This run uses the IHP SG13G2 PDK with a modified .lib file. The gates' delay, capacitance and power values were changed, so the results differ from those of the original IHP SG13G2. The other PDK files (.lef, .gds, wire RC) are unchanged.

===== config.mk =====
export PLATFORM = ihp-sg13g2
export DESIGN_NAME = pwm_capture
export DESIGN_NICKNAME = d
export VERILOG_FILES = /design/src/rtl/pwm_pkg.sv /design/src/rtl/pwm_div.sv /design/src/rtl/pwm_capture.sv
export SDC_FILE = /design/constraint.sdc
export NUM_CORES = 1
export LEC_CHECK = 0
export BUFFER_PORTS_ARGS = -buffer_cell sg13g2_buf_2
export CELL_PAD_IN_SITES_DETAIL_PLACEMENT = 1
export CELL_PAD_IN_SITES_GLOBAL_PLACEMENT = 1
export CORE_ASPECT_RATIO = 1.75
export CORE_UTILIZATION = 49
export DETAILED_ROUTE_END_ITERATION = 8
export GPL_ROUTABILITY_DRIVEN = 0
export HOLD_SLACK_MARGIN = 0.12
export LIB_FILES = /design/modified/sg13g2_stdcell_typ_1p20V_25C.lib
export PLACE_DENSITY_LB_ADDON = 0.1
export SYNTH_ARGS = -nofsm -noshare
export SYNTH_HDL_FRONTEND = slang
export SYNTH_SLANG_ARGS = --single-unit
export TNS_END_PERCENT = 5

===== constraint.sdc =====
create_clock -name clk -period 2.9 [get_ports clk]
set_clock_uncertainty 0.1 [all_clocks]
set_input_delay 0.145 -clock clk [delete_from_list [all_inputs] [get_ports clk]]
set_output_delay 0.145 -clock clk [all_outputs]
set_load 0.05 [all_outputs]

===== src/rtl/pwm_pkg.sv =====
// Definitions shared by the PWM generator and the PWM capture block.
package pwm_pkg;
  localparam int DUTY_W = 8;

  typedef enum logic [1:0] {IDLE, ARM, MEAS} cap_state_e;

  // A quotient of exactly 2**DUTY_W (100% duty) saturates to all-ones.
  function automatic logic [DUTY_W-1:0] clamp_duty(input logic [DUTY_W:0] q);
    return q[DUTY_W] ? {DUTY_W{1'b1}} : q[DUTY_W-1:0];
  endfunction
endpackage


===== src/rtl/pwm_div.sv =====
// Restoring divider: quo = floor(num * 2**DUTY_W / den), one quotient bit per cycle.
// Expects num <= den, so the first bit is the integer part and the quotient fits DUTY_W+1 bits.
module pwm_div
  import pwm_pkg::*;
#(
  parameter int CNT_W = 16
) (
  input  logic             clk,
  input  logic             rst,
  input  logic             abort,
  input  logic             start,
  input  logic [CNT_W-1:0] num,
  input  logic [CNT_W-1:0] den,
  output logic             busy,
  output logic             done,
  output logic [DUTY_W:0]  quo
);
  localparam int QW = DUTY_W + 1;
  localparam logic [3:0] LAST = 4'(QW - 1);

  logic [CNT_W:0]   rem_q;
  logic [CNT_W:0]   rem_d;
  logic [CNT_W-1:0] den_q;
  logic [QW-2:0]    quo_q;
  logic [QW-1:0]    quo_d;
  logic [3:0]       cnt_q;
  logic             busy_q;
  logic             ge;
  logic [CNT_W-1:0] diff;

  always_comb begin
    ge    = rem_q >= {1'b0, den_q};
    diff  = ge ? CNT_W'(rem_q - {1'b0, den_q}) : rem_q[CNT_W-1:0];
    quo_d = {quo_q, ge};
    rem_d = {diff, 1'b0};
  end

  // The final bit is resolved combinationally so the result is usable in the last busy cycle.
  assign busy = busy_q;
  assign done = busy_q && (cnt_q == LAST);
  assign quo  = quo_d;

  always_ff @(posedge clk or posedge rst) begin
    if (rst) begin
      rem_q  <= '0;
      den_q  <= '0;
      quo_q  <= '0;
      cnt_q  <= '0;
      busy_q <= 1'b0;
    end else if (abort) begin
      busy_q <= 1'b0;
    end else if (start) begin
      rem_q  <= {1'b0, num};
      den_q  <= den;
      quo_q  <= '0;
      cnt_q  <= '0;
      busy_q <= 1'b1;
    end else if (busy_q) begin
      rem_q <= rem_d;
      quo_q <= quo_d[QW-2:0];
      cnt_q <= cnt_q + 4'd1;
      if (done) busy_q <= 1'b0;
    end
  end
endmodule


===== src/rtl/pwm_capture.sv =====
// Measures high time and period of pwm_in between rising edges and reports a normalised
// duty once per period; a missing rising edge for TIMEOUT cycles reports stuck-low/high.
module pwm_capture
  import pwm_pkg::*;
#(
  parameter int CNT_W       = 16,
  parameter int TIMEOUT     = 2**CNT_W - 1,
  parameter int SYNC_STAGES = 2
) (
  input  logic              clk,
  input  logic              rst,
  input  logic              en,
  input  logic              pwm_in,
  output logic [DUTY_W-1:0] duty,
  output logic [CNT_W-1:0]  high_cnt,
  output logic [CNT_W-1:0]  period_cnt,
  output logic              valid,
  output logic              stuck_lo,
  output logic              stuck_hi
);
  // Timeout fires on the cycle whose count would reach TIMEOUT, giving a TIMEOUT-cycle repeat.
  localparam logic [CNT_W-1:0] TO_LAST = CNT_W'(TIMEOUT - 1);

  logic [SYNC_STAGES-1:0] sync_q;
  logic                   s, s_d_q, rise;
  cap_state_e             state_q, state_d;
  logic [CNT_W-1:0]       per_q, per_d, high_q, high_d;
  logic [CNT_W-1:0]       win_per_q, win_high_q;
  logic                   tmo, div_start, div_busy, div_done;
  logic [DUTY_W:0]        div_quo;
  logic [DUTY_W-1:0]      duty_q;
  logic [CNT_W-1:0]       high_cnt_q, period_cnt_q;
  logic                   valid_q, stuck_lo_q, stuck_hi_q;

  assign s    = sync_q[SYNC_STAGES-1];
  assign rise = s & ~s_d_q;

  always_ff @(posedge clk or posedge rst) begin
    if (rst) begin
      sync_q <= '0;
      s_d_q  <= 1'b0;
    end else begin
      sync_q <= {sync_q[SYNC_STAGES-2:0], pwm_in};
      s_d_q  <= s;
    end
  end

  always_ff @(posedge clk or posedge rst) begin
    if (rst) begin
      state_q    <= IDLE;
      per_q      <= '0;
      high_q     <= '0;
      win_per_q  <= '0;
      win_high_q <= '0;
    end else begin
      state_q <= state_d;
      per_q   <= per_d;
      high_q  <= high_d;
      if (div_start) begin
        win_per_q  <= per_q;
        win_high_q <= high_q;
      end
    end
  end

  always_comb begin
    state_d   = state_q;
    per_d     = per_q;
    high_d    = high_q;
    div_start = 1'b0;
    tmo       = 1'b0;
    case (state_q)
      IDLE: begin
        per_d  = '0;
        high_d = '0;
        state_d = ARM;
      end
      ARM: begin
        if (rise) begin
          state_d = MEAS;
          per_d   = CNT_W'(1);
          high_d  = CNT_W'(1);
        end else if (per_q == TO_LAST) begin
          tmo    = 1'b1;
          per_d  = '0;
          high_d = '0;
        end else begin
          per_d = per_q + CNT_W'(1);
        end
      end
      MEAS: begin
        // The rise cycle opens the next window; a window closing mid-divide is dropped.
        if (rise) begin
          per_d     = CNT_W'(1);
          high_d    = CNT_W'(1);
          div_start = ~div_busy;
        end else if (per_q == TO_LAST) begin
          tmo     = 1'b1;
          state_d = ARM;
          per_d   = '0;
          high_d  = '0;
        end else begin
          per_d  = per_q + CNT_W'(1);
          high_d = high_q + CNT_W'(s);
        end
      end
      default: state_d = IDLE;
    endcase
    if (!en) begin
      state_d   = IDLE;
      per_d     = '0;
      high_d    = '0;
      div_start = 1'b0;
      tmo       = 1'b0;
    end
  end

  pwm_div #(.CNT_W(CNT_W)) u_div (
    .clk   (clk),
    .rst   (rst),
    .abort (~en),
    .start (div_start),
    .num   (high_q),
    .den   (per_q),
    .busy  (div_busy),
    .done  (div_done),
    .quo   (div_quo)
  );

  always_ff @(posedge clk or posedge rst) begin
    if (rst) begin
      duty_q       <= '0;
      high_cnt_q   <= '0;
      period_cnt_q <= '0;
      valid_q      <= 1'b0;
      stuck_lo_q   <= 1'b0;
      stuck_hi_q   <= 1'b0;
    end else begin
      valid_q <= 1'b0;
      if (tmo) begin
        valid_q      <= 1'b1;
        duty_q       <= s ? {DUTY_W{1'b1}} : '0;
        high_cnt_q   <= '0;
        period_cnt_q <= '0;
        stuck_lo_q   <= ~s;
        stuck_hi_q   <= s;
      end else if (div_done && en) begin
        valid_q      <= 1'b1;
        duty_q       <= clamp_duty(div_quo);
        high_cnt_q   <= win_high_q;
        period_cnt_q <= win_per_q;
        stuck_lo_q   <= 1'b0;
        stuck_hi_q   <= 1'b0;
      end
    end
  end

  assign duty       = duty_q;
  assign high_cnt   = high_cnt_q;
  assign period_cnt = period_cnt_q;
  assign valid      = valid_q;
  assign stuck_lo   = stuck_lo_q;
  assign stuck_hi   = stuck_hi_q;
endmodule


===== ihp-sg13g2_excerpts/config.mk =====
# From ihp-sg13g2/config.mk (excerpt)
# The design's config.mk overrides what is set with ?=.
export DONT_USE_CELLS += \
sg13g2_lgcp_1 \
sg13g2_sighold \
sg13g2_slgcp_1 \
sg13g2_dfrbp_2
export IO_PLACER_V ?= Metal2
export IO_PLACER_H ?= Metal3
export MIN_ROUTING_LAYER    ?= Metal2
export MAX_ROUTING_LAYER    ?= Metal5

===== ihp-sg13g2_excerpts/tech.lef =====
# From ihp-sg13g2/lef/sg13g2_tech.lef (excerpt)
LAYER Metal2
  TYPE ROUTING ;
  DIRECTION VERTICAL ;
  PITCH 0.48 ;
  WIDTH 0.20 ;
END Metal2
LAYER Metal3
  TYPE ROUTING ;
  DIRECTION HORIZONTAL ;
  PITCH 0.42 ;
  WIDTH 0.20 ;
END Metal3
LAYER Metal4
  TYPE ROUTING ;
  DIRECTION VERTICAL ;
  PITCH 0.48 ;
  WIDTH 0.20 ;
END Metal4
LAYER Metal5
  TYPE ROUTING ;
  DIRECTION HORIZONTAL ;
  PITCH 0.42 ;
  WIDTH 0.20 ;
END Metal5
# From ihp-sg13g2/lef/sg13g2_stdcell.lef (excerpt)
SITE CoreSite
  CLASS CORE ;
  SIZE 0.48 BY 3.78 ;
END CoreSite

===== ihp-sg13g2_excerpts/setRC.tcl =====
# From ihp-sg13g2/setRC.tcl (excerpt)
# Resistance in kohm and capacitance in pF, per um of wire. Final timing uses extracted values instead.
set_layer_rc -layer Metal2 -resistance 2.53519E-03 -capacitance 1.69121E-04
set_layer_rc -layer Metal3 -resistance 1.54329E-03 -capacitance 1.82832E-04
set_layer_rc -layer Metal4 -resistance 6.31424E-04 -capacitance 1.66454E-04
set_layer_rc -layer Metal5 -resistance 6.84051E-04 -capacitance 8.57431E-05
set_wire_rc -signal -resistance 2.07259E-03 -capacitance 1.73072E-04
set_wire_rc -clock -resistance 2.48603E-03 -capacitance 1.44812E-04

===== ihp-sg13g2_excerpts/modified/cells.lib =====
/* modified .lib (not the original values) */
/* Excerpt of the modified library that the flow read. It holds, for a selection of cell families,
   the type with the most total area after synthesis (run 1). It also covers part of the worst setup
   path after layout (run 1). Some of that path's arcs have their delay table, with only the index
   points near the path's slews and loads. Where several tables fit an arc's edges, the slowest sets
   its delay; tables that set no delay on this path are left out. Further tables are examples, with
   their first few index points only. Other cells, attributes and tables are omitted. */
/* /design/modified/sg13g2_stdcell_typ_1p20V_25C.lib (modified) */
library (sg13g2_stdcell_typ_1p20V_25C) {
  delay_model : table_lookup;
  capacitive_load_unit (1,pf);
  leakage_power_unit : "1pW";
  time_unit : "1ns";
  voltage_unit : "1V";
  nom_voltage : 1.2;
  power_lut_template (POWER_7x7ds1) {
    variable_1 : input_transition_time;
    variable_2 : total_output_net_capacitance;
  }
  lu_table_template (TIMING_DELAY_7x7ds1) {
    variable_1 : input_net_transition;
    variable_2 : total_output_net_capacitance;
  }
  power_lut_template (passive_POWER_7x1ds1) {
    variable_1 : input_transition_time;
  }
  cell (sg13g2_a21o_2) {
    area : 14.5152;
    pin (X) {
      direction : "output";
      function : "((A1*A2)+B1)";
      timing () {
        related_pin : "A1";
        timing_sense : positive_unate;
        timing_type : combinational;
        when : "!B1";
        cell_rise (TIMING_DELAY_7x7ds1) {
          index_1 ("0.174, 0.3294");
          index_2 ("0.001, 0.0468");
          values ( \
            "0.193638, 0.29526", \
            "0.244676, 0.351249" \
          );
        }
      }
    }
    pin (A1) {
      direction : "input";
      capacitance : 0.00278278;
    }
    pin (A2) {
      direction : "input";
      capacitance : 0.00277668;
    }
    pin (B1) {
      direction : "input";
      capacitance : 0.00263859;
    }
  }
  cell (sg13g2_a21oi_1) {
    area : 9.072;
    cell_leakage_power : 186.598;
    pin (Y) {
      direction : "output";
      function : "!((A1*A2)+B1)";
    }
    pin (A1) {
      direction : "input";
      capacitance : 0.00289336;
    }
    pin (A2) {
      direction : "input";
      capacitance : 0.00292751;
    }
    pin (B1) {
      direction : "input";
      capacitance : 0.00276316;
    }
  }
  cell (sg13g2_and2_1) {
    area : 9.072;
    cell_leakage_power : 202.287;
    pin (X) {
      direction : "output";
      function : "(A*B)";
      timing () {
        related_pin : "A";
        timing_sense : positive_unate;
        timing_type : combinational;
        cell_rise (TIMING_DELAY_7x7ds1) {
          index_1 ("0.0186, 0.0966");
          index_2 ("0.001, 0.0234, 0.039");
          values ( \
            "0.0848608, 0.172905, 0.228845", \
            "0.126064, 0.215354, 0.271196" \
          );
        }
      }
    }
    pin (A) {
      direction : "input";
      capacitance : 0.00213575;
    }
    pin (B) {
      direction : "input";
      capacitance : 0.00213034;
    }
  }
  cell (sg13g2_buf_1) {
    area : 7.2576;
    cell_leakage_power : 242.697;
    pin (X) {
      direction : "output";
      function : "A";
    }
    pin (A) {
      direction : "input";
      capacitance : 0.00258026;
    }
  }
  cell (sg13g2_buf_4) {
    area : 14.5152;
    pin (X) {
      direction : "output";
      function : "A";
      timing () {
        related_pin : "A";
        timing_sense : positive_unate;
        timing_type : combinational;
        cell_fall (TIMING_DELAY_7x7ds1) {
          index_1 ("0.0966, 0.174");
          index_2 ("0.001, 0.0936, 0.156");
          values ( \
            "0.138785, 0.229426, 0.278869", \
            "0.17309, 0.266631, 0.316029" \
          );
        }
      }
    }
    pin (A) {
      direction : "input";
      capacitance : 0.00422045;
    }
  }
  cell (sg13g2_dfrbpq_1) {
    area : 48.9888;
    cell_leakage_power : 883.193;
    pin (Q) {
      direction : "output";
      function : "IQ";
      timing () {
        related_pin : "CLK";
        timing_sense : non_unate;
        timing_type : rising_edge;
        cell_rise (TIMING_DELAY_7x7ds1) {
          index_1 ("0.0186, 0.0966");
          index_2 ("0.001, 0.0234");
          values ( \
            "0.142244, 0.201616", \
            "0.176434, 0.236329" \
          );
        }
      }
    }
    pin (CLK) {
      direction : "input";
      capacitance : 0.00232653;
      internal_power () {
        rise_power (passive_POWER_7x1ds1) {
          index_1 ("0.0186, 0.0966, 0.174");
          values ( \
            "0.0169016, 0.0163106, 0.016351" \
          );
        }
      }
    }
    pin (D) {
      direction : "input";
      capacitance : 0.00119248;
    }
    pin (RESET_B) {
      direction : "input";
      capacitance : 0.00427279;
    }
    ff (IQ,IQN) {
      clear : "RESET_B'";
      clocked_on : "CLK";
      next_state : "D";
    }
  }
  cell (sg13g2_inv_1) {
    area : 5.4432;
    cell_leakage_power : 131.047;
    pin (Y) {
      direction : "output";
      function : "!(A)";
      timing () {
        related_pin : "A";
        timing_sense : negative_unate;
        timing_type : combinational;
        cell_rise (TIMING_DELAY_7x7ds1) {
          index_1 ("0.0186, 0.0966, 0.174");
          index_2 ("0.001, 0.0234, 0.039");
          values ( \
            "0.0230325, 0.0950845, 0.143513", \
            "0.0446134, 0.142664, 0.193023", \
            "0.0553944, 0.180354, 0.236585" \
          );
        }
      }
    }
    pin (A) {
      direction : "input";
      capacitance : 0.0026954;
    }
  }
  cell (sg13g2_mux2_1) {
    area : 18.144;
    cell_leakage_power : 541.946;
    pin (X) {
      direction : "output";
      function : "(!S*A0)+(S*A1)";
      timing () {
        related_pin : "A0";
        timing_sense : positive_unate;
        timing_type : combinational;
        cell_rise (TIMING_DELAY_7x7ds1) {
          index_1 ("0.0186, 0.0966");
          index_2 ("0.001, 0.0234");
          values ( \
            "0.0878716, 0.166418", \
            "0.127371, 0.206288" \
          );
        }
      }
    }
    pin (A0) {
      direction : "input";
      capacitance : 0.00269713;
    }
    pin (A1) {
      direction : "input";
      capacitance : 0.00279807;
    }
    pin (S) {
      direction : "input";
      capacitance : 0.0048988;
    }
  }
  cell (sg13g2_nand2_1) {
    area : 7.2576;
    cell_leakage_power : 179.553;
    pin (Y) {
      direction : "output";
      function : "!(A*B)";
      internal_power () {
        related_pin : "B";
        rise_power (POWER_7x7ds1) {
          index_1 ("0.0186, 0.0966, 0.174");
          index_2 ("0.001, 0.0234, 0.039");
          values ( \
            "0.00199488, 0.00214576, 0.00212052", \
            "0.00183887, 0.00200654, 0.00201186", \
            "0.00195784, 0.00194348, 0.00198143" \
          );
        }
      }
    }
    pin (A) {
      direction : "input";
      capacitance : 0.00357855;
    }
    pin (B) {
      direction : "input";
      capacitance : 0.00369287;
    }
  }
  cell (sg13g2_nand4_1) {
    area : 10.8864;
    pin (Y) {
      direction : "output";
      function : "!(A*B*C*D)";
      timing () {
        related_pin : "B";
        timing_sense : negative_unate;
        timing_type : combinational;
        cell_fall (TIMING_DELAY_7x7ds1) {
          index_1 ("0.0186, 0.0966");
          index_2 ("0.001, 0.0234");
          values ( \
            "0.0712232, 0.249198", \
            "0.0971045, 0.281225" \
          );
        }
      }
    }
    pin (A) {
      direction : "input";
      capacitance : 0.00356008;
    }
    pin (B) {
      direction : "input";
      capacitance : 0.00373282;
    }
    pin (C) {
      direction : "input";
      capacitance : 0.00375605;
    }
    pin (D) {
      direction : "input";
      capacitance : 0.00371918;
    }
  }
  cell (sg13g2_nor2_1) {
    area : 7.2576;
    cell_leakage_power : 196.529;
    pin (Y) {
      direction : "output";
      function : "!(A+B)";
    }
    pin (A) {
      direction : "input";
      capacitance : 0.00386166;
    }
    pin (B) {
      direction : "input";
      capacitance : 0.00370721;
    }
  }
  cell (sg13g2_nor2b_2) {
    area : 12.7008;
    pin (Y) {
      direction : "output";
      function : "!(A+!B_N)";
      timing () {
        related_pin : "B_N";
        timing_sense : positive_unate;
        timing_type : combinational;
        cell_rise (TIMING_DELAY_7x7ds1) {
          index_1 ("0.0186, 0.0966");
          index_2 ("0.001, 0.0468");
          values ( \
            "0.0785573, 0.213982", \
            "0.116584, 0.252127" \
          );
        }
      }
    }
    pin (A) {
      direction : "input";
      capacitance : 0.007203;
    }
    pin (B_N) {
      direction : "input";
      capacitance : 0.0034042;
    }
  }
  cell (sg13g2_o21ai_1) {
    area : 9.072;
    cell_leakage_power : 288.739;
    pin (Y) {
      direction : "output";
      function : "!((A1+A2)*B1)";
      timing () {
        related_pin : "A1";
        timing_sense : negative_unate;
        timing_type : combinational;
        cell_rise (TIMING_DELAY_7x7ds1) {
          index_1 ("0.174, 0.3294");
          index_2 ("0.001, 0.0234");
          values ( \
            "0.118439, 0.295116", \
            "0.145787, 0.347902" \
          );
        }
      }
      internal_power () {
        related_pin : "B1";
        rise_power (POWER_7x7ds1) {
          index_1 ("0.0186, 0.0966");
          index_2 ("0.001, 0.0234, 0.039");
          values ( \
            "0.00155353, 0.00202463, 0.00201764", \
            "0.00141284, 0.00180812, 0.00184387" \
          );
        }
      }
    }
    pin (A1) {
      direction : "input";
      capacitance : 0.00333783;
    }
    pin (A2) {
      direction : "input";
      capacitance : 0.00330719;
    }
    pin (B1) {
      direction : "input";
      capacitance : 0.00317753;
    }
  }
  cell (sg13g2_or3_1) {
    area : 12.7008;
    cell_leakage_power : 195.077;
    pin (X) {
      direction : "output";
      function : "(A+B+C)";
      timing () {
        related_pin : "A";
        timing_sense : positive_unate;
        timing_type : combinational;
        cell_rise (TIMING_DELAY_7x7ds1) {
          index_1 ("0.0186, 0.0966");
          index_2 ("0.001, 0.0234, 0.039");
          values ( \
            "0.0774677, 0.158636, 0.211088", \
            "0.12653, 0.208172, 0.260576" \
          );
        }
      }
    }
    pin (A) {
      direction : "input";
      capacitance : 0.00236075;
    }
    pin (B) {
      direction : "input";
      capacitance : 0.00230014;
    }
    pin (C) {
      direction : "input";
      capacitance : 0.0021868;
    }
  }
  cell (sg13g2_xnor2_1) {
    area : 14.5152;
    cell_leakage_power : 533.662;
    pin (Y) {
      direction : "output";
      function : "!(A^B)";
      timing () {
        related_pin : "A";
        timing_sense : non_unate;
        timing_type : combinational;
        cell_rise (TIMING_DELAY_7x7ds1) {
          index_1 ("0.0186, 0.0966");
          index_2 ("0.001, 0.0234, 0.039");
          values ( \
            "0.0630995, 0.216241, 0.320563", \
            "0.0950478, 0.253556, 0.3583" \
          );
        }
      }
    }
    pin (A) {
      direction : "input";
      capacitance : 0.00685858;
    }
    pin (B) {
      direction : "input";
      capacitance : 0.00620774;
    }
  }
}

Results with the modified .lib:
== Yosys cells after proc, flatten, opt, wreduce, memory -nomap -nowiden ==
Index checks and enable logic that the tools add are counted.
Word-level totals
  bits in registers: 158
  output and inout port bits: 43
Operators by class
  add/sub/neg operators: 4
  $lt $le $gt $ge: 1
  eq/ne operators: 10
  muxes and demuxes: 46
  bitwise gates (word level): 4
  reduce and logical (&&, ||, !) cells: 10
Operator list (number)
  two-way mux 16 bit: 13
  two-way mux 8 bit: 6
  case mux 16 bit (3 select lines): 1
  two-way mux 17 bit: 2
  case mux 16 bit (2 select lines): 1
  greater-or-equal comparator 17 x 16 -> 1 bit: 1
  adder 16 x 1 -> 16 bit: 1
  adder 16 x 1 -> 16 bit, second input constant: 1
  == test 16 bit, second input constant: 1
  two-way mux 1 bit: 16
  subtractor 16 bit: 1
  inequality test 3 bit, second input constant: 3
  two-way mux 2 bit: 4
  two-way mux 4 bit: 2
  case mux 2 bit (3 select lines): 1
  AND reduction 2 bit: 3
  adder 4 x 1 -> 4 bit, second input constant: 1
  == test 4 bit, second input constant: 1
  inequality test 4 x 1 -> 1 bit, second input constant: 1
  inequality test 4 bit, second input constant: 1
  nonzero test 2 bit: 2
  inequality test 3 x 2 -> 1 bit, second input constant: 1
  NOT 1 bit: 3
  AND reduction 3 bit: 1
  other kinds (6): 7

== Longest topological paths before layout ==
Gate-level depths: netlist (run 1).
  depth in word-level cells: 7
  gate-level depth with buffers: 14

== By module ==
A second synthesis (run 1) with hierarchy kept.
Unflattened totals
  cell total of the unflattened synthesis: 841
  area total of the unflattened synthesis: 14503.1 sq um
Modules (own cells, without submodules)
  pwm_capture: instances 1, cells an instance 503, area each 9329.5 sq um
  pwm_div: instances 1, cells an instance 338, area each 5173.6 sq um

== Worst setup path before layout (run 1) ==
No wires, ideal clock.
  kind: reg2reg
  start: register u_div.den_q[0]
  end: register u_div.rem_q[11]
  arrival time: 2.249 ns
  required time: 2.685 ns
  path slack: 0.436 ns
  stages on the path, launching flop included: 13
  clock period less this slack: 2.464 ns
  cell sequence: dfrbpq_1 -> nor2b_2 -> a221oi_1 -> o21ai_1 -> a21o_2 -> nand4_1 -> a221oi_1 -> a221oi_1 -> buf_4 -> a21o_1 -> buf_4 -> and4_1 -> or4_1
On the way
  longest elaborated chain between the ends: 4
  elaborated cells between the ends (all ways): 5
RTL lines
  from (decl): line pwm_div.sv:23  | logic [CNT_W-1:0] den_q;
  from (signal assigned): line pwm_div.sv:54  | den_q <= den;
  subtractor 16 bit or greater-or-equal comparator 17 x 16 -> 1 bit (tied branches): line pwm_div.sv:33, pwm_div.sv:32
  two-way mux 16 bit *: line pwm_div.sv:33  | diff = ge ? CNT_W'(rem_q - {1'b0, den_q}) : rem_q[CNT_W-1:0];
  two-way mux 17 bit *: line pwm_div.sv:58  | end else if (busy_q) begin
  two-way mux 17 bit *: line pwm_div.sv:52  | end else if (start) begin
  to (signal assigned): line pwm_div.sv:53  | rem_q <= {1'b0, num};
  to (signal assigned): line pwm_div.sv:59  | rem_q <= rem_d;
  to (decl): line pwm_div.sv:21  | logic [CNT_W:0] rem_q;
Every way passes the cells marked *; elsewhere a longest branch is shown, timed or not. The select of a mux whose other input is x is not followed.
A chain may end at the register's enable or synchronous reset.

== Final worst setup path (run 1) ==
  start: register u_div.den_q[0]
  end: register duty_q[0] (netlist: duty[0])
On the way
  longest elaborated chain between the ends: 4
RTL lines
  greater-or-equal comparator 17 x 16 -> 1 bit: line pwm_div.sv:32  | ge = rem_q >= {1'b0, den_q};
  two-way mux 8 bit: line pwm_pkg.sv:9  | return q[DUTY_W] ? {DUTY_W{1'b1}} : q[DUTY_W-1:0];
  two-way mux 8 bit: line pwm_capture.sv:147  | end else if (div_done && en) begin
  two-way mux 8 bit: line pwm_capture.sv:140  | if (tmo) begin
  to (signal assigned): line pwm_capture.sv:142  | duty_q <= s ? {DUTY_W{1'b1}} : '0;
  to (signal assigned): line pwm_capture.sv:149  | duty_q <= clamp_duty(div_quo);
  to (decl): line pwm_capture.sv:31  | logic [DUTY_W-1:0] duty_q;
Every way passes these cells. The select of a mux whose other input is x is not followed.

== Cells and area after synthesis (run 1), for the excerpt's cell types ==
Cells by type
  dfrbpq_1: number 142, area 6956.4 sq um
  nand2_1: number 118, area 856.4 sq um
  o21ai_1: number 59, area 535.2 sq um
  mux2_1: number 29, area 526.2 sq um
  a21oi_1: number 49, area 444.5 sq um
  buf_1: number 52, area 377.4 sq um
  nor2_1: number 49, area 355.6 sq um
  xnor2_1: number 21, area 304.8 sq um
  nand4_1: number 23, area 250.4 sq um
  and2_1: number 27, area 244.9 sq um
  inv_1: number 30, area 163.3 sq um
  or3_1: number 8, area 101.6 sq um
  buf_4: number 2, area 29.0 sq um
  a21o_2: number 1, area 14.5 sq um
  nor2b_2: number 1, area 12.7 sq um
  other types (21): number 191, area 2120.2 sq um
  all cells: number 802, area 13293.2 sq um

== Worst setup path after layout (run 1), arc by arc ==
Extracted parasitics: loads include the wires, and delays are computed at the effective capacitance, not at the whole load.
Launch
  kind: reg2reg
  clock arrival at the launching flip-flop: 0.5646 ns
Arcs
  dfrbpq_1: arc CLK to Q, edge in and out rise to rise, wire delay to the input 0.0000 ns, slew at the input 0.0340 ns, load capacitance 0.0230 pF, cell delay 0.2072 ns, output arrival 0.7718 ns
  nor2b_2: arc B_N to Y, edge in and out rise to rise, wire delay to the input 0.0002 ns, slew at the input 0.0908 ns, load capacitance 0.0172 pF, cell delay 0.1616 ns, output arrival 0.9337 ns
  a221oi_1: arc B2 to Y, edge in and out rise to fall, wire delay to the input 0.0001 ns, slew at the input 0.0928 ns, load capacitance 0.0168 pF, cell delay 0.1922 ns, output arrival 1.1260 ns
  o21ai_1: arc A1 to Y, edge in and out fall to rise, wire delay to the input 0.0002 ns, slew at the input 0.1884 ns, load capacitance 0.0166 pF, cell delay 0.2452 ns, output arrival 1.3714 ns
  a21o_2: arc A1 to X, edge in and out rise to rise, wire delay to the input 0.0002 ns, slew at the input 0.2093 ns, load capacitance 0.0267 pF, cell delay 0.2626 ns, output arrival 1.6341 ns
  nand4_1: arc B to Y, edge in and out rise to fall, wire delay to the input 0.0006 ns, slew at the input 0.0931 ns, load capacitance 0.0047 pF, cell delay 0.1260 ns, output arrival 1.7607 ns
  a221oi_1: arc B2 to Y, edge in and out fall to rise, wire delay to the input 0.0000 ns, slew at the input 0.1308 ns, load capacitance 0.0102 pF, cell delay 0.2937 ns, output arrival 2.0544 ns
  a221oi_1: arc A2 to Y, edge in and out rise to fall, wire delay to the input 0.0002 ns, slew at the input 0.2474 ns, load capacitance 0.0155 pF, cell delay 0.2676 ns, output arrival 2.3222 ns
  a21o_2: arc B1 to X, edge in and out fall to fall, wire delay to the input 0.0002 ns, slew at the input 0.1963 ns, load capacitance 0.0425 pF, cell delay 0.3270 ns, output arrival 2.6494 ns
  buf_4: arc A to X, edge in and out fall to fall, wire delay to the input 0.0012 ns, slew at the input 0.1216 ns, load capacitance 0.0428 pF, cell delay 0.1905 ns, output arrival 2.8410 ns
  a21oi_1: arc A1 to Y, edge in and out fall to rise, wire delay to the input 0.0015 ns, slew at the input 0.0676 ns, load capacitance 0.0097 pF, cell delay 0.1482 ns, output arrival 2.9908 ns
  o21ai_1: arc A1 to Y, edge in and out rise to fall, wire delay to the input 0.0002 ns, slew at the input 0.1507 ns, load capacitance 0.0022 pF, cell delay 0.0945 ns, output arrival 3.0854 ns
End of the path
  arrival time: 3.0854 ns
  required time: 3.2529 ns
  path slack: 0.1675 ns

Results with the modified .lib:
==> flow_summary.ini, run 1 <==
[routing]
vias = 6229
metal3_length_um = 9910
dr.pass1.iters = 5
wl_metal2_um = 17900
wl_um = 29300
top_layer_used = Metal5
wire_per_inst_um = 31.1
dr_wl_metal4_um = 1490
drtIter0Drc = 438
ant_nets = 0
via_per_inst = 6.61
drc = 0

[power]
power.density_mw_per_mm2 = 464
p_seq_frac = 0.571
pwr-share-clk = 0.405
swShare = 0.120
power.switching_w = 0.000865
internal-power_w = 0.00636
pwr-share-comb = 0.025
p_leak_nw = 1570
worst_ir_drop_vdd_mv = 7.02

[clock_network]
htreeDepth = 5
cts-root-buf = buf_8
path_clk_slew_ns = 0.03
cts.sinks = 142
cts_tree = done
clock_path_buffers = 3
cts_buffers = 49
clock_latency_ns = 0.57

[placed_design]
place_hpwl_um = 22400
dp_slack_ns = 0.0323
io_buffers = 46
place_area_mm2 = 0.0139

[synthesis]
yosysUniqueCellTypes = 36
syn_area_mm2 = 0.0133
synth_cells = 802
ys_seq_area_frac = 0.523
synth_area_per_cell_um2 = 16.6
synth-warning-count = 1
synth_nets = 806
synth-seq-cells = 142
synth-main-ff-cell = dfrbpq_1

[sta]
maxSlewViolCount = 0
layout_min_cycle_time_ns = 2.73
finalCritPeriodShare = 0.942
tns_ns = 0
drv_fanout = 1
fmax_mhz = 366
worst_pin_slew_ns = 0.399
fin_ws_ns = 0.167
rsz0062_at_grt = false
maxSlewHeadroom = 0.841
setup_viol = 0
final-hold-violation-count = 0

[final_layout]
finalInstanceArea_mm2 = 0.0156
syn_to_final_growth_pct = 17.1
seqCellArea_mm2 = 0.00696
nFillCells = 1728
final_common_cell = dfrbpq_1
utilization = 0.584
layout_common_cells = dfrbpq_1, nand2_1, buf_1
final_nets = 934
drive_gt1_frac = 0.120
multiInputGateArea_mm2 = 0.00565
antennaDiodeCount = 0

[global_route]
grt_pass1_vias = 6234
antenna_found_initial = 0
grt_pass1_wl_um = 45600
grt_max_degree = 17
grtUsageTotal = 0.0982
overflow = 0

[floorplanning]
dieArea_mm2 = 0.0403
fp.dieH_um = 253
pin_count = 47
rows = 57
taps = 0
initial_core_util = 0.498
core_mm2 = 0.0267
die_x_um = 160

[worst_setup_path]
worst-path-buf-inv = 1
worstPathRequired_ns = 3.25
start_kind = register
worstPathArrival_ns = 3.09
ff2ff_setup_slack_ns = 0.17
worstSetupEndpointType = register
critical_path.max_stage_delay_ns = 0.33
worstSetupPathType = reg2reg
path_cells = nor2b_2 > a221oi_1 > o21ai_1 > a21o_2 > nand4_1 > a221oi_1 > a221oi_1 > a21o_2 > buf_4 > a21oi_1 > o21ai_1
path_max_fanout = 8
crit_path_frequent_cell = a221oi_1
crit_family = compound AO/OA/AOI/OAI gates
critPathSlowestCell = a21o_2

[run]
cap_violations = 0

[run_status]
status = finished, violations left
violations = fanout limit

[min_path]
holdCritPathClass = reg2reg
==> cell type report <==
cell class | instances | share of cell area
clock buffers | 63 | 0.103
inverters | 30 | 0.0105
multi-input cells | 566 | 0.363
flip-flops and latches | 142 | 0.447
repair buffers | 141 | 0.0768
==> repair_timing <==
item | in CTS | in global routing
hold endpoints to repair | 16 | 0
endpoints found under the setup margin | 0 | 15
resized for setup | 0 | 1
setup buffers | 0 | 3
hold buffers | 5 | 0
==> kinds of logic (layout without fill, tap and decap cells) <==
logic type      after synthesis  after routing  share of synthesized area
xor+xnor                     40             40                     0.0437
flops                       142            142                      0.523
mux                          30             30                     0.0411
buf+inv                      94            234                     0.0519
simple gates                341            341                      0.223
compound gates              155            155                      0.117
==> metal layers <==
layer / GRT usage / vias to the layer above
Metal5: 0 / -
Metal4: 0.00664 / 2
Metal3: 0.114 / 155
Metal2: 0.294 / 2951
Metal1: - / 3121
==> per-stage QoR <==
stage                     hold slack, ns  cells  power [W]
after floorplan                   0.0660    802    0.00430
after global placement            0.0697    871    0.00433
after detailed placement          0.0734    871    0.00434
after CTS                          0.188    939    0.00724
after global routing               0.202    942    0.00736
final                              0.184    942    0.00723
==> path summary, 6_finish.rpt <==
kind	start	endpoint	depth (start not counted)
setup / recovery	u_div.den_q[0]$_DFFE_PP0P_	duty[0]$_DFFE_PP0P_	11
hold / removal	stuck_lo$_DFFE_PP0P_	stuck_lo$_DFFE_PP0P_	2
setup reg to reg	u_div.den_q[0]$_DFFE_PP0P_	duty[0]$_DFFE_PP0P_	11
hold reg to reg	stuck_lo$_DFFE_PP0P_	stuck_lo$_DFFE_PP0P_	2
max in group asynchronous	rst	win_high_q[14]$_DFFE_PP0P_	6
min in group asynchronous	rst	per_q[10]$_DFFE_PP0P_	3
==> cell usage after synthesis (2+ instances only) <==
master      n  area, um^2
dfrbpq_1  142        6960
nand2_1   118         856
o21ai_1    59         535
buf_1      52         377
a21oi_1    49         445
nor2_1     49         356
inv_1      30         163
mux2_1     29         526
and2_1     27         245
nand3_1    25         227
a22oi_1    23         250
nand4_1    23         250
nor3_1     23         209
nand2b_1   21         191
xnor2_1    21         305
xor2_1     19         276
nor2b_1    14         127
a21o_1     13         165
a221oi_1    9         131
nand3b_1    9         114
buf_2       8        72.6
or3_1       8         102
nor4_1      7        76.2
or2_1       5        45.4
and3_1      4        50.8
and4_1      2        29.0
buf_4       2        29.0
buf_8       2        47.2
or4_1       2        29.0
==> worst min-delay path, delay by kind of cell (launching register included) <==
family,cells,cell delay [ns]
AND/OR/NAND/NOR,1,0.04
flip-flops,1,0.17
AO/OA/AOI/OAI,1,0.05
==> power groups by stage <==
stage / Combinational, W / Clock [W] / Sequential [W]
5_1_grt: 0.000196 / 0.00304 / 0.00412
4_1_cts: 0.000176 / 0.00294 / 0.00412
3_3_place_gp: 0.000162 / 0 / 0.00417
3_5_place_dp: 0.000169 / 0 / 0.00417
2_1_floorplan: 0.000125 / 0 / 0.00418
6_report: 0.000178 / 0.00292 / 0.00412
==> registers in the layout, summed over array words and instances (netlist names) <==
name and count:
duty 8, u_div.den_q 15, win_per_q 1, stuck_lo 1, period_cnt 16, s_d_q 1, u_div.rem_q 17, high_cnt 16
per_q 16, stuck_hi 1, win_high_q 16, u_div.quo_q 8, u_div.cnt_q 4, u_div.busy 1, sync_q 2, state_q 2
valid 1, high_q 16
No activity file was read; power rests on OpenSTA's default activity.
==> run 2: changes to the inputs <==
--- a/config.mk
+++ b/config.mk
@@ -9,12 +9,13 @@
 export CELL_PAD_IN_SITES_DETAIL_PLACEMENT = 1
 export CELL_PAD_IN_SITES_GLOBAL_PLACEMENT = 1
 export CORE_ASPECT_RATIO = 1.75
-export CORE_UTILIZATION = 49
+export CORE_UTILIZATION = 35
+export CTS_CLUSTER_SIZE = 5
 export DETAILED_ROUTE_END_ITERATION = 8
 export GPL_ROUTABILITY_DRIVEN = 0
 export HOLD_SLACK_MARGIN = 0.12
 export LIB_FILES = /design/modified/sg13g2_stdcell_typ_1p20V_25C.lib
-export PLACE_DENSITY_LB_ADDON = 0.1
+export PLACE_DENSITY = 0.6
 export SYNTH_ARGS = -nofsm -noshare
 export SYNTH_HDL_FRONTEND = slang
 export SYNTH_SLANG_ARGS = --single-unit
Results with the modified .lib:
==> run 2 against run 1 <==
Effect of this change:
- the flow still finishes with violations (fanout limit)
- core utilization shrank 16 points
- combinational power is essentially flat
- fmax grew 1.7%
- via count grew 2.2%
- final area grew 0.15%
- clock-buffer cell count is the same
- global-route usage shrank 2.0 points
- worst hold slack gained 0.0076 ns
- final cell count grew 0.21%
==> flow_summary.ini, run 2 (synthesis results as in run 1) <==
[sta]
tns_ns = 0
layout_min_cycle_time_ns = 2.69
maxSlewViolCount = 0
maxSlewHeadroom = 0.768
finalCritPeriodShare = 0.926
drv_fanout = 1
worst_pin_slew_ns = 0.582
rsz0062_at_grt = false
setup_viol = 0
final-hold-violation-count = 0
fmax_mhz = 372

[routing]
wl_um = 30400
dr.pass1.iters = 5
drtIter0Drc = 435
vias = 6367
drc = 0
wl_metal2_um = 18200
ant_nets = 0
metal3_length_um = 10600
via_per_inst = 6.74
wire_per_inst_um = 32.2
dr_wl_metal4_um = 1590

[floorplanning]
initial_core_util = 0.357
rows = 67
fp.dieH_um = 293
core_mm2 = 0.0372
taps = 0
dieArea_mm2 = 0.0534
die_x_um = 182
pin_count = 47

[final_layout]
layout_common_cells = dfrbpq_1, nand2_1, buf_1
final_common_cell = dfrbpq_1
final_nets = 936
top_register = u_div.rem_q
antennaDiodeCount = 0
instances_no_fill = 944
largest_register_ffs = 17
seqCellArea_mm2 = 0.00696
utilization = 0.419
multiInputGateArea_mm2 = 0.00565
nFillCells = 2550
drive_gt1_frac = 0.120
syn_to_final_growth_pct = 17.3

[worst_setup_path]
worstPathArrival_ns = 3.05
worstSetupEndpointType = register
worstSetupPathType = reg2reg
start_kind = register
worstPathRequired_ns = 3.26
worstRegToRegCells = 11
path_max_fanout = 8

[clock_network]
cts_buffers = 49
path_clk_slew_ns = 0.04
cts.sinks = 142
cts_tree = done
clock_path_buffers = 3
clock_latency_ns = 0.58
cts-root-buf = buf_8
htreeDepth = 5

[run_status]
status = finished, violations left
violations = fanout limit

[global_route]
overflow = 0
grtUsageTotal = 0.0778
grt_pass1_wl_um = 46800
antenna_found_initial = 0
grt_max_degree = 17
grt_pass1_vias = 6375

[power]
worst_ir_drop_vdd_mv = 8.20
power.density_mw_per_mm2 = 465
p_leak_nw = 3110

[run]
cap_violations = 0

[min_path]
holdCritPathClass = reg2reg
holdPathStages = 2

[placed_design]
place_inst = 871
place_hpwl_um = 23700
io_buffers = 46
## run 2: cell type report
class	count	area share
multi-input cells	566	0.362
repair buffers	143	0.0783
clock buffers	63	0.103
flip-flops and latches	142	0.446
inverters	30	0.0105
## run 2: timing repair
action / CTS / global route
hold buffers: 5 / 0
setup buffers: 0 / 5
setup endpoints to repair: 0 / 4
gates resized for setup: 0 / 1
endpoints found under the hold margin: 14 / 0
## run 2: worst paths after layout
check,to,slack (ns),startpoint
hold reg to reg,high_cnt[14]$_DFFE_PP0P_,0.19,high_cnt[14]$_DFFE_PP0P_
max in group asynchronous,stuck_hi$_DFFE_PP0P_,1.25,rst
min in group asynchronous,high_q[6]$_DFFE_PP0P_,0.52,rst
setup reg to reg,u_div.rem_q[10]$_DFFE_PP0P_,0.21,u_div.den_q[1]$_DFFE_PP0P_
hold / removal,high_cnt[14]$_DFFE_PP0P_,0.19,high_cnt[14]$_DFFE_PP0P_
setup / recovery,u_div.rem_q[10]$_DFFE_PP0P_,0.21,u_div.den_q[1]$_DFFE_PP0P_
## run 2: power by group
part           internal [W]  switching, W
clock               0.00220      0.000741
combinational     0.0000684      0.000110
sequential          0.00410     0.0000279
total               0.00636      0.000880
## run 2: per-stage QoR
stage | area (um^2) | power [W] | hold slack, ns | setup WS, ns
after global routing | 15600 | 0.00740 | 0.208 | 0.00392
after global placement | 13900 | 0.00434 | 0.0660 | 0.360
final | 15600 | 0.00725 | 0.192 | 0.214
after detailed placement | 13900 | 0.00434 | 0.0682 | 0.219
after floorplan | 13300 | 0.00430 | 0.0660 | 0.217
after CTS | 15600 | 0.00728 | 0.189 | 0.215
## run 2: per-layer routing
metal / GRT usage / share of wire / vias up
Metal5: 0 / 0 / -
Metal4: 0.00529 / 0.052 / 0
Metal3: 0.0926 / 0.35 / 177
Metal2: 0.230 / 0.60 / 3051
Metal1: - / - / 3139
## run 2: critical path: stages, from the launching register on
cell	delay, ns
dfrbpq_1	0.20
nand2b_1	0.11
a221oi_1	0.32
o21ai_1	0.21
a21o_2	0.25
a21oi_1	0.11
a221oi_1	0.09
a221oi_1	0.38
a21o_1	0.35
buf_8	0.21
a21o_1	0.15
nand3b_1	0.09
